--- config.mk ---
export PLATFORM = asap7
export DESIGN_NAME = sar_scan_controller
export DESIGN_NICKNAME = d
export VERILOG_FILES = /design/src/rtl/sar_pkg.sv /design/src/rtl/sar_bit_engine.sv /design/src/rtl/sar_scan_controller.sv
export SDC_FILE = /design/constraint.sdc
export NUM_CORES = 1
export LEC_CHECK = 0
export ABC_AREA = 1
export BUFFER_PORTS_ARGS = -buffer_cell BUFx2_ASAP7_75t_R
export CAP_MARGIN = 10
export CORE_MARGIN = 1.2
export CORE_UTILIZATION = 44
export CORNER = BC
export DETAILED_ROUTE_END_ITERATION = 12
export SETUP_SLACK_MARGIN = 40.0
export SLEW_MARGIN = 20
export SYNTH_ARGS = -nofsm -noshare
export SYNTH_HDL_FRONTEND = slang
export SYNTH_SLANG_ARGS = --single-unit
--- constraint.sdc ---
# times in ps, capacitances in fF
create_clock -name clk -period 750 [get_ports clk]
set_input_delay 225 -clock clk [delete_from_list [all_inputs] [get_ports clk]]
set_output_delay 225 -clock clk [all_outputs]
set_load 5 [all_outputs]
--- src/rtl/sar_pkg.sv ---
// Shared types for the SAR scan controller: FSM state encoding and channel-select width helper.
// Pure declarations; no logic, no latency, no flow control.
package sar_pkg;

    localparam int STATE_W = 2;

    typedef enum logic [STATE_W-1:0] {
        IDLE   = 2'd0,
        SAMPLE = 2'd1,
        CONV   = 2'd2,
        DONE   = 2'd3
    } state_t;

    // A single-input mux still needs a one-bit select port.
    function automatic int ch_width(input int channels);
        return (channels <= 1) ? 1 : $clog2(channels);
    endfunction

endpackage

--- src/rtl/sar_bit_engine.sv ---
// Successive-approximation bit search: start loads an empty trial and MSB mask, each step resolves one bit.
// WIDTH steps per code; done flags the final step, where code carries the finished result; no backpressure.
module sar_bit_engine #(
    parameter int WIDTH = 12
) (
    input  logic             clk,
    input  logic             rst,
    input  logic             start,
    input  logic             step,
    input  logic             cmp,
    output logic [WIDTH-1:0] value,
    output logic [WIDTH-1:0] code,
    output logic             done
);

    localparam logic [WIDTH-1:0] MSB = {1'b1, {(WIDTH-1){1'b0}}};

    logic [WIDTH-1:0] trial;
    logic [WIDTH-1:0] mask;

    always_ff @(posedge clk) begin
        if (rst) begin
            trial <= '0;
            mask  <= '0;
        end else if (start) begin
            trial <= '0;
            mask  <= MSB;
        end else if (step) begin
            if (cmp) begin
                trial <= trial | mask;
            end
            mask <= mask >> 1;
        end
    end

    // The comparator answers for the current trial within the cycle, so the
    // last decision is folded into code combinationally rather than waiting a cycle.
    always_comb begin
        value = step ? (trial | mask) : '0;
        code  = cmp ? (trial | mask) : trial;
        done  = step && mask[0];
    end

endmodule

--- src/rtl/sar_scan_controller.sv ---
// Multi-channel SAR ADC sequencer: scans enabled channels, averages 2^AVG_LOG2 codes each, one-shot or continuous.
// 2^AVG_LOG2*(SAMPLE_CYCLES+WIDTH)+1 cycles per channel; go is ignored while busy, results are not back-pressured.
module sar_scan_controller
    import sar_pkg::*;
#(
    parameter int WIDTH         = 12,
    parameter int CHANNELS      = 4,
    parameter int AVG_LOG2      = 0,
    parameter int SAMPLE_CYCLES = 2,
    localparam int CH_W         = ch_width(CHANNELS)
) (
    input  logic                clk,
    input  logic                rst,
    input  logic                go,
    input  logic                continuous,
    input  logic [CHANNELS-1:0] ch_en,
    input  logic                cmp,
    output logic                sample,
    output logic [CH_W-1:0]     mux_sel,
    output logic [WIDTH-1:0]    value,
    output logic                valid,
    output logic [WIDTH-1:0]    result,
    output logic [CH_W-1:0]     result_ch,
    output logic                busy
);

    localparam int REPS   = 1 << AVG_LOG2;
    localparam int ACC_W  = WIDTH + AVG_LOG2;
    localparam int REP_W  = AVG_LOG2 + 1;
    localparam int SCNT_W = $clog2(SAMPLE_CYCLES + 1);

    state_t state;
    state_t state_next;

    logic [CHANNELS-1:0] scan_mask;
    logic [ACC_W-1:0]    acc;
    logic [ACC_W-1:0]    acc_sum;
    logic [ACC_W-1:0]    acc_avg;
    logic [REP_W-1:0]    rep;
    logic [SCNT_W-1:0]   scnt;

    logic             eng_start;
    logic             eng_step;
    logic             eng_done;
    logic [WIDTH-1:0] eng_code;

    logic             latch_mask;
    logic             ch_load;
    logic             clear_acc;
    logic [CH_W-1:0]  ch_target;
    logic             rep_last;
    logic             sample_last;

    logic [CH_W-1:0]  en_low;
    logic [CH_W-1:0]  mask_low;
    logic [CH_W-1:0]  next_idx;
    logic             have_next;

    sar_bit_engine #(
        .WIDTH (WIDTH)
    ) u_engine (
        .clk   (clk),
        .rst   (rst),
        .start (eng_start),
        .step  (eng_step),
        .cmp   (cmp),
        .value (value),
        .code  (eng_code),
        .done  (eng_done)
    );

    // Channel pickers: descending loops so the lowest qualifying index wins.
    always_comb begin
        en_low    = '0;
        mask_low  = '0;
        next_idx  = '0;
        have_next = 1'b0;
        for (int i = CHANNELS - 1; i >= 0; i--) begin
            if (ch_en[i]) begin
                en_low = CH_W'(i);
            end
            if (scan_mask[i]) begin
                mask_low = CH_W'(i);
            end
            if (scan_mask[i] && (i > int'(mux_sel))) begin
                next_idx  = CH_W'(i);
                have_next = 1'b1;
            end
        end
    end

    assign rep_last    = (rep == REP_W'(REPS - 1));
    assign sample_last = (scnt == SCNT_W'(SAMPLE_CYCLES - 1));
    assign acc_sum     = acc + ACC_W'(eng_code);
    assign acc_avg     = acc_sum >> AVG_LOG2;

    always_ff @(posedge clk) begin
        if (rst) begin
            state <= IDLE;
        end else begin
            state <= state_next;
        end
    end

    always_comb begin
        state_next = state;
        sample     = 1'b0;
        valid      = 1'b0;
        busy       = 1'b1;
        eng_start  = 1'b0;
        eng_step   = 1'b0;
        latch_mask = 1'b0;
        ch_load    = 1'b0;
        clear_acc  = 1'b0;
        ch_target  = '0;
        case (state)
            IDLE: begin
                busy = 1'b0;
                if (go && (ch_en != '0)) begin
                    state_next = SAMPLE;
                    latch_mask = 1'b1;
                    ch_load    = 1'b1;
                    ch_target  = en_low;
                    clear_acc  = 1'b1;
                end
            end
            SAMPLE: begin
                sample    = 1'b1;
                eng_start = 1'b1;
                if (sample_last) begin
                    state_next = CONV;
                end
            end
            CONV: begin
                eng_step = 1'b1;
                if (eng_done) begin
                    state_next = rep_last ? DONE : SAMPLE;
                end
            end
            DONE: begin
                valid = 1'b1;
                if (have_next) begin
                    state_next = SAMPLE;
                    ch_load    = 1'b1;
                    ch_target  = next_idx;
                    clear_acc  = 1'b1;
                end else if (continuous) begin
                    state_next = SAMPLE;
                    ch_load    = 1'b1;
                    ch_target  = mask_low;
                    clear_acc  = 1'b1;
                end else begin
                    state_next = IDLE;
                end
            end
            default: state_next = IDLE;
        endcase
    end

    always_ff @(posedge clk) begin
        if (rst) begin
            scan_mask <= '0;
            mux_sel   <= '0;
            acc       <= '0;
            rep       <= '0;
            scnt      <= '0;
            result    <= '0;
            result_ch <= '0;
        end else begin
            if (latch_mask) begin
                scan_mask <= ch_en;
            end
            if (ch_load) begin
                mux_sel <= ch_target;
            end
            if (state == SAMPLE) begin
                scnt <= sample_last ? '0 : scnt + 1'b1;
            end else begin
                scnt <= '0;
            end
            if (clear_acc) begin
                acc <= '0;
                rep <= '0;
            end else if (eng_done) begin
                acc <= acc_sum;
                rep <= rep + 1'b1;
                if (rep_last) begin
                    result    <= acc_avg[WIDTH-1:0];
                    result_ch <= mux_sel;
                end
            end
        end
    end

endmodule

**Word-level counts from Yosys, hierarchy flattened**

Cells that the tools add are included.

- Output and inout port bits: 31
- Word-level logic and storage cells: 79
- Register bits: 61
- Input port bits: 9

- Add/subtract/negate cells: 3
- Reduce and logical (&&, ||, !) cells: 13
- Mux-type cells: 38
- Magnitude comparators: 3
- Bitwise gates (word level): 4
- Equality and inequality tests: 7

Operators with widths:

| operator | number |
|---|---|
| $mux W12 | 4 |
| $mux W2 | 18 |
| $mux W1 | 13 |
| $add A12 B12 Y12 | 1 |
| $or A12 B12 Y12 | 1 |
| $pmux W2 S4 | 1 |
| $ne A2 B2 Y1 const B | 3 |
| $reduce_and A3 Y1 | 2 |
| $logic_and A1 B1 Y1 | 5 |
| $eq A2 B1 Y1 const B | 2 |
| $eq A2 B2 Y1 const B | 2 |
| $gt A2 B2 Y1 const A | 2 |
| $pmux W2 S2 | 1 |
| $reduce_bool A4 Y1 | 1 |
| $reduce_or A2 Y1 | 2 |
| $not A1 Y1 | 3 |
| $reduce_or A3 Y1 | 1 |
| $add A2 B1 Y2 const B | 1 |
| $gt A1 B2 Y1 const A | 1 |
| $logic_not A2 Y1 | 1 |
| $pmux W1 S2 | 1 |
| $reduce_bool A2 Y1 | 1 |
| $add A1 B1 Y1 const B | 1 |

**Depth between registers and ports, before layout**

Gate-level depths: netlist of the first run.

- Depth in word-level cells: 9
- Mapped depth: 11
- Depth with buffers taken out: 11

**Modules after synthesis**

A second synthesis of the first run with hierarchy kept.

- Cells, all modules: 494
- Area, all modules: 58.757 sq um

By module, submodules not included:

| module | cells an instance | seq. area each (sq um) | instances | area each (sq um) |
|---|---|---|---|---|
| sar_scan_controller | 325 | 10.789 | 1 | 37.879 |
| sar_bit_engine | 169 | 6.998 | 1 | 20.879 |

**Worst setup path after synthesis of the first run**

Ideal clock, no wire load.

- Path type: in2reg
- From: input port cmp
- To: register acc[10]
- Library setup time: 15.4 ps
- Arrival: 385.0 ps
- Required time: 734.6 ps
- Slack: 349.6 ps
- Path buffers: 0
- Stages: 10
- Path through: INVx6 OAI21x1 NAND2x1 INVx1 FAx1 NOR3x2 OAI21x1 OAI21x1 XOR2x2 AOI21x1

- Cells in the longest elaborated chain, start to end: 2

Ends and longest elaborated chain:

| element | line | RTL |
|---|---|---|
| from (decl) | sar_scan_controller.sv:17 | `input logic cmp,` |
| $mux W12 | sar_bit_engine.sv:40 | `code = cmp ? (trial \| mask) : trial;` |
| $add A12 B12 Y12 | sar_scan_controller.sv:94 | `assign acc_sum = acc + ACC_W'(eng_code);` |
| to (signal assigned) | sar_scan_controller.sv:185 | `acc <= acc_sum;` |
| to (decl) | sar_scan_controller.sv:36 | `logic [ACC_W-1:0] acc;` |

Every way passes these cells.
A chain may end at the register's enable or synchronous reset.

**Worst setup path after layout of the first run**

- From: register state[0]
- To: output port value[9]

- Cells in the longest elaborated chain, start to end: 3

Ends and longest elaborated chain:

| element | line | RTL |
|---|---|---|
| from (decl) | sar_scan_controller.sv:32 | `state_t state;` |
| from (signal assigned) | sar_scan_controller.sv:101 | `state <= state_next;` |
| $eq A2 B2 Y1 | sar_scan_controller.sv:116 | `case (state)` |
| $mux W1 | sar_scan_controller.sv:116 |  |
| $mux W12 | sar_bit_engine.sv:39 | `value = step ? (trial \| mask) : '0;` |
| to (decl) | sar_scan_controller.sv:20 | `output logic [WIDTH-1:0] value,` |

Every way passes these cells.

==> results of run 1 <==
==> logic make-up after synthesis <==
kind of cell,after synthesis
AO/OA/AOI/OAI,157
buffers and inverters,101
AND/OR/NAND/NOR,93
flip-flops,61
XOR/XNOR,21
adder cells (fa/ha/maj),4
==> worst max-delay path: cells and delay by family, from the launching register on <==
family / cells / cell delay (ps)
buffers and inverters: 2 / 36
DFF: 1 / 53
AOI/OAI and AO/OA: 1 / 31
and+or+nand+nor: 1 / 83
==> cell usage after synthesis <==
cell type | n | area, µm²
INVx2 | 2 | 0.117
NAND2x2 | 2 | 0.292
BUFx2 | 9 | 0.656
NAND3x1 | 2 | 0.321
XOR2x2 | 20 | 3.21
AND2x2 | 16 | 1.40
XOR2x1 | 1 | 0.175
BUFx3 | 2 | 0.175
NOR2x1 | 33 | 2.89
NAND2x1 | 23 | 2.01
OR2x2 | 2 | 0.175
INVx6 | 1 | 0.117
AOI21x1 | 23 | 2.68
BUFx4f | 2 | 0.233
INVx1 | 85 | 3.72
OAI21x1 | 22 | 2.57
OA211x2 | 16 | 1.87
FAx1 | 1 | 0.204
NOR3x2 | 1 | 0.292
AO21x1 | 38 | 3.32
DFFHQNx1 | 61 | 17.8
AOI211x1 | 2 | 0.350
MAJx2 | 3 | 0.394
OA21x2 | 56 | 5.72
NOR3x1 | 1 | 0.160
NOR2x2 | 4 | 0.583
AND3x1 | 9 | 0.787
==> report_power, final <==
| group | total [µW] | leakage [µW] | switching [µW] | internal, µW |
|---|---|---|---|---|
| combinational | 112 | 0.0275 | 66.5 | 45.5 |
| sequential | 151 | 0.0100 | 8.27 | 143 |
| clock | 84.6 | 0.00104 | 44.1 | 40.5 |
| total | 348 | 0.0385 | 119 | 229 |
==> per-layer routing <==
metal,vias to the layer above,routed length [µm]
M1,1471,-
M2,1902,429
M3,129,443
M4,37,58
M5,0,38
M6,0,0
M7,-,0
==> flip-flops by register name (all words and copies together), names as in the netlist, 4 cells and up <==
name,flops
acc,12
result,12
u_engine.mask,12
u_engine.trial,12
scan_mask,4
==> final cells by class <==
class,count,share of cell area
multi-input combinational,275,0.510
sequential,61,0.308
inverter,88,0.0685
timing repair buffer,39,0.0493
tap,78,0.0394
clock buffer,13,0.0233
clock inverter,1,0.00126
==> through the flow <==
stage               cells  power (µW)  utilization  hold WS [ps]  setup slack [ps]
detailed placement    541         268        0.495          35.9               312
floorplan             437         255            -          34.7               350
global placement      541         268        0.495          35.7               314
finish                555         348        0.507          36.2               266
global route          555         360        0.507          37.6               255
CTS                   555         350        0.507          36.2               265
==> path summary, 6_finish.rpt <==
kind	startpoint	to	slack, ps	depth (start not counted)
worst max-delay path	state[0]	value[9]	266	4
worst min-delay path	scan_mask[0]	scan_mask[0]	36	1
worst max register to register	state[0]	result[6]	402	6
worst min register to register	scan_mask[0]	scan_mask[0]	36	1
==> impl_metrics.csv, run 1 <==
group,metric,value,unit
cells_and_area,postLayoutCellArea,57.7,µm²
place,gp_congestion,0.564,
timing,timing.fmax,2070,MHz
floorplan,dieArea,177,µm²
timing,maxSlewHeadroom,0.397,
synth,synth_seq_cells,61,
place,placed_cell_area,56.2,µm²
global_routing,grt_pass1_vias,3361,
synth,yosysUniqueCellTypes,27,
timing,rsz0062_at_grt,"no",
timing,finalSetupTns,0,ps
detailed_routing,wl_per_cell,1.75,µm
job,drv_cap,0,
clocking,clk_path_buf_depth,2,
place,io_buffers,39,
clocking,hold_buffers,0,
worst_setup_path,start_kind,"flip-flop",
worst_setup_path,crit_type,"reg2out",
worst_setup_path,critPathSlowestCell,"NOR2x1",
synth,synth_compound_area_frac,0.316,
clocking,cts_root_buf,"BUFx4",
clocking,clock_sinks,61,
power,ir_worst_vdd,2050,µV
cells_and_area,final_common_cell,"INVx1",
synth,seq_area_frac_synth,0.341,
timing,setup_viol,0,
worst_setup_path,critPathMaxFanout,41,
global_routing,globalRouteOverflowTotal,0,
detailed_routing,via_count,3539,
timing,drv_slew,0,
synth,synthAdderAreaFrac,0.0115,
clocking,clkLatencyLatePin,47,ps
synth,synth_simple_gate_area_share,0.171,
global_routing,top_usage_layer,"M2",
detailed_routing,postRouteWirelength,970,µm
power,powerDensity,6030,nW/µm²
timing,post-route-period-util,0.645,
detailed_routing,viasPerCell,6.38,
outcome,status,"complete, no violations",
global_routing,grt_use_m4,0.0268,
cells_and_area,regArea,17.8,µm²
worst_setup_path,crit_path_cell_trace,"INVx1 -> NOR2x1 -> OA21x2 -> BUFx2",
worst_setup_path,cp.required,525,ps
worst_setup_path,end_kind,"output pin",
floorplan,start_util,0.459,
worst_setup_path,cp.arrival,259,ps
global_routing,use_m2,0.164,
timing,finClkSkew,2.60,ps
cells_and_area,n_antenna_cell,0,
detailed_routing,drtPass1Iterations,4,
power,p_leak,0.0385,µW
clocking,cts_resized,0,
timing,worst_pin_slew,193,ps
place,dp_hpwl,750,µm
cells_and_area,fill_cells,641,
floorplan,die_w,13.3,µm
cells_and_area,layout_common_cells,"INVx1, DFFHQNx1, OA21x2",
global_routing,grt.total_usage,0.0698,
clocking,cts_buffers,9,
clocking,h-tree-depth,3,
synth,synth_fp_nets,447,
synth,synth_comb_area_leader,"compound AO/OA/AOI/OAI gates",
detailed_routing,drc,0,
cells_and_area,drive_gt1_frac,0.369,
global_routing,use_m3,0.126,
synth,synth_area,52.2,µm²
worst_setup_path,critPathMaxStageDelay,83,ps
synth,yosysWarnings,1,
worst_hold_path,min_path_type,"reg2reg",
detailed_routing,ant_nets,0,
floorplan,ios,40,
global_routing,grt_start_max_net_pins,42,
clocking,cts_tree,"built",
floorplan,core,114,µm²
timing,fin_crit,484,ps
clocking,post-cts-setup-buffers,0,
floorplan,rows,39,
cells_and_area,syn2layout_area_growth,10.5,%
cells_and_area,multi_input_area,29.4,µm²
clocking,clk_pin_slew,15,ps
synth,postSynthCellCount,437,
synth,syn_avg_cell_area,0.119,µm²
detailed_routing,drtIter0Drc,41,
floorplan,die_h,13.3,µm
timing,hold_viol,0,
cells_and_area,nets,484,
synth,synth-xor-area-share,0.0648,
global_routing,grt_pass1_wl,1600,µm
Power figures use the tool's default switching activity.
==> run 2, diff against run 1 <==
==> constraint.sdc (replaced) <==
# times in ps, capacitances in fF
create_clock -name clk -period 450 [get_ports clk]
set_input_delay 135 -clock clk [delete_from_list [all_inputs] [get_ports clk]]
set_output_delay 135 -clock clk [all_outputs]
set_load 5 [all_outputs]
==> run 2 against run 1 <==
Via count fell by 1.3%. Critical endpoint unchanged. Largest power group unchanged. Critical path type unchanged. Clock power rose by 67%. Cell area rose by 0.30%.
==> impl_metrics.csv, run 2 (same netlist as run 1, synthesis figures left out) <==
group,metric,value,unit
timing,hold_viol,0,
worst_setup_path,cp.arrival,233,ps
cells_and_area,drive_gt1_frac,0.372,
job,drv_cap,0,
clocking,clk_path_buf_depth,2,
detailed_routing,via_count,3493,
place,gp_congestion,0.559,
clocking,clk_pin_slew,15,ps
power,ir_worst_vdd,3130,µV
clocking,cts_resized,0,
worst_setup_path,path_delay_family,"simple AND/OR/NAND/NOR gates",
power,powerDensity,10000,nW/µm²
worst_hold_path,min_path_type,"reg2reg",
worst_setup_path,critPathMaxFanout,30,
place,place_inst,543,
detailed_routing,drtIter0Drc,50,
global_routing,globalRouteOverflowTotal,0,
timing,timing.fmax,2720,MHz
cells_and_area,final_common_cell,"INVx1",
global_routing,grt_pass1_vias,3375,
global_routing,grt_start_max_net_pins,31,
timing,finalSetupTns,0,ps
floorplan,die_w,13.3,µm
timing,hold_slack,36.0,ps
timing,drv_slew,0,
floorplan,ios,40,
worst_setup_path,end_kind,"output pin",
worst_setup_path,crit_type,"reg2out",
timing,rsz0062_at_grt,"no",
floorplan,start_util,0.459,
cells_and_area,fin_util,0.509,
clocking,clkLatencyLatePin,46,ps
clocking,hold_buffers,0,
floorplan,rows,39,
power,finalPower,580,µW
worst_setup_path,cp.required,315,ps
worst_setup_path,path_buf_inv,2,
detailed_routing,ant_nets,0,
outcome,status,"complete, no violations",
worst_setup_path,crit_path_cell_trace,"INVx1 -> NOR2x1 -> OA21x2 -> BUFx2",
cells_and_area,n_antenna_cell,0,
worst_setup_path,critPathMaxStageDelay,66,ps
global_routing,grt.total_usage,0.0709,
timing,post-route-period-util,0.818,
floorplan,dieArea,177,µm²
floorplan,core,114,µm²
power,p_leak,0.0387,µW
clocking,cts_root_buf,"BUFx4",
worst_setup_path,path_depth,4,
timing,maxSlewHeadroom,0.552,
detailed_routing,drtPass1Iterations,4,
global_routing,grt_pass1_wl,1610,µm
cells_and_area,layout_common_cells,"INVx1, DFFHQNx1, OA21x2",
clocking,clock_sinks,61,
cells_and_area,nets,486,
timing,worst_pin_slew,143,ps
place,dp_hpwl,752,µm
detailed_routing,wl_per_cell,1.73,µm
timing,finClkSkew,2.76,ps
cells_and_area,layoutNonFillerInstCount,557,
detailed_routing,viasPerCell,6.27,
cells_and_area,syn2layout_area_growth,10.8,%
worst_hold_path,min_path_cells,1,
worst_setup_path,start_kind,"flip-flop",
clocking,cts_tree,"built",
place,io_buffers,39,
floorplan,die_h,13.3,µm
clocking,post-cts-setup-buffers,0,
worst_setup_path,ff2ff_path_depth,6,
worst_setup_path,critPathSlowestCell,"NOR2x1",
detailed_routing,drc,0,
timing,fin_crit,368,ps
timing,setup_viol,0,
clocking,cts_buffers,9,
detailed_routing,postRouteWirelength,964,µm
clocking,h-tree-depth,3,
run 2: cell types whose count changed in the layout (fill, tap and decap cells not counted), sizes merged:
| cell | change |
|---|---|
| BUF | +2 |
run 2: routing by layer:
layer | track usage | wire (µm)
M2 | 0.172 | 442
M3 | 0.129 | 439
M4 | 0.0202 | 45
M5 | 0.0278 | 35
M6 | 0 | 0
M7 | 0 | 0
run 2: area by class of cell:
type | count | area, µm²
Clock buffer | 13 | 1.34
Clock inverter | 1 | 0.0729
Fill cell | 659 | 55.9
Inverter | 88 | 3.95
Multi-Input combinational cell | 275 | 29.4
Sequential cell | 61 | 17.8
Tap cell | 78 | 2.27
Timing Repair Buffer | 41 | 3.02
run 2: power by group:
| group | leakage (µW) | total (µW) | switching, µW | internal, µW |
|---|---|---|---|---|
| clock | 0.00104 | 141 | 73.7 | 67.5 |
| sequential | 0.0100 | 252 | 13.7 | 238 |
| combinational | 0.0277 | 187 | 110 | 76.6 |
run 2: stage by stage:
stage	area [µm²]	worst slack, ps
final	57.8	81.8
after global routing	57.8	68.8
after CTS	57.8	79.6
after detailed placement	56.4	101
after global placement	56.4	104
after floorplan	52.2	140
run 2: path summary, 6_finish.rpt:
path | startpoint | endpoint | slack [ps]
worst min-delay path | scan_mask[0] | scan_mask[0] | 36
worst max register to register | state[0] | result[10] | 129
worst min register to register | scan_mask[0] | scan_mask[0] | 36
worst max-delay path | state[0] | value[9] | 82
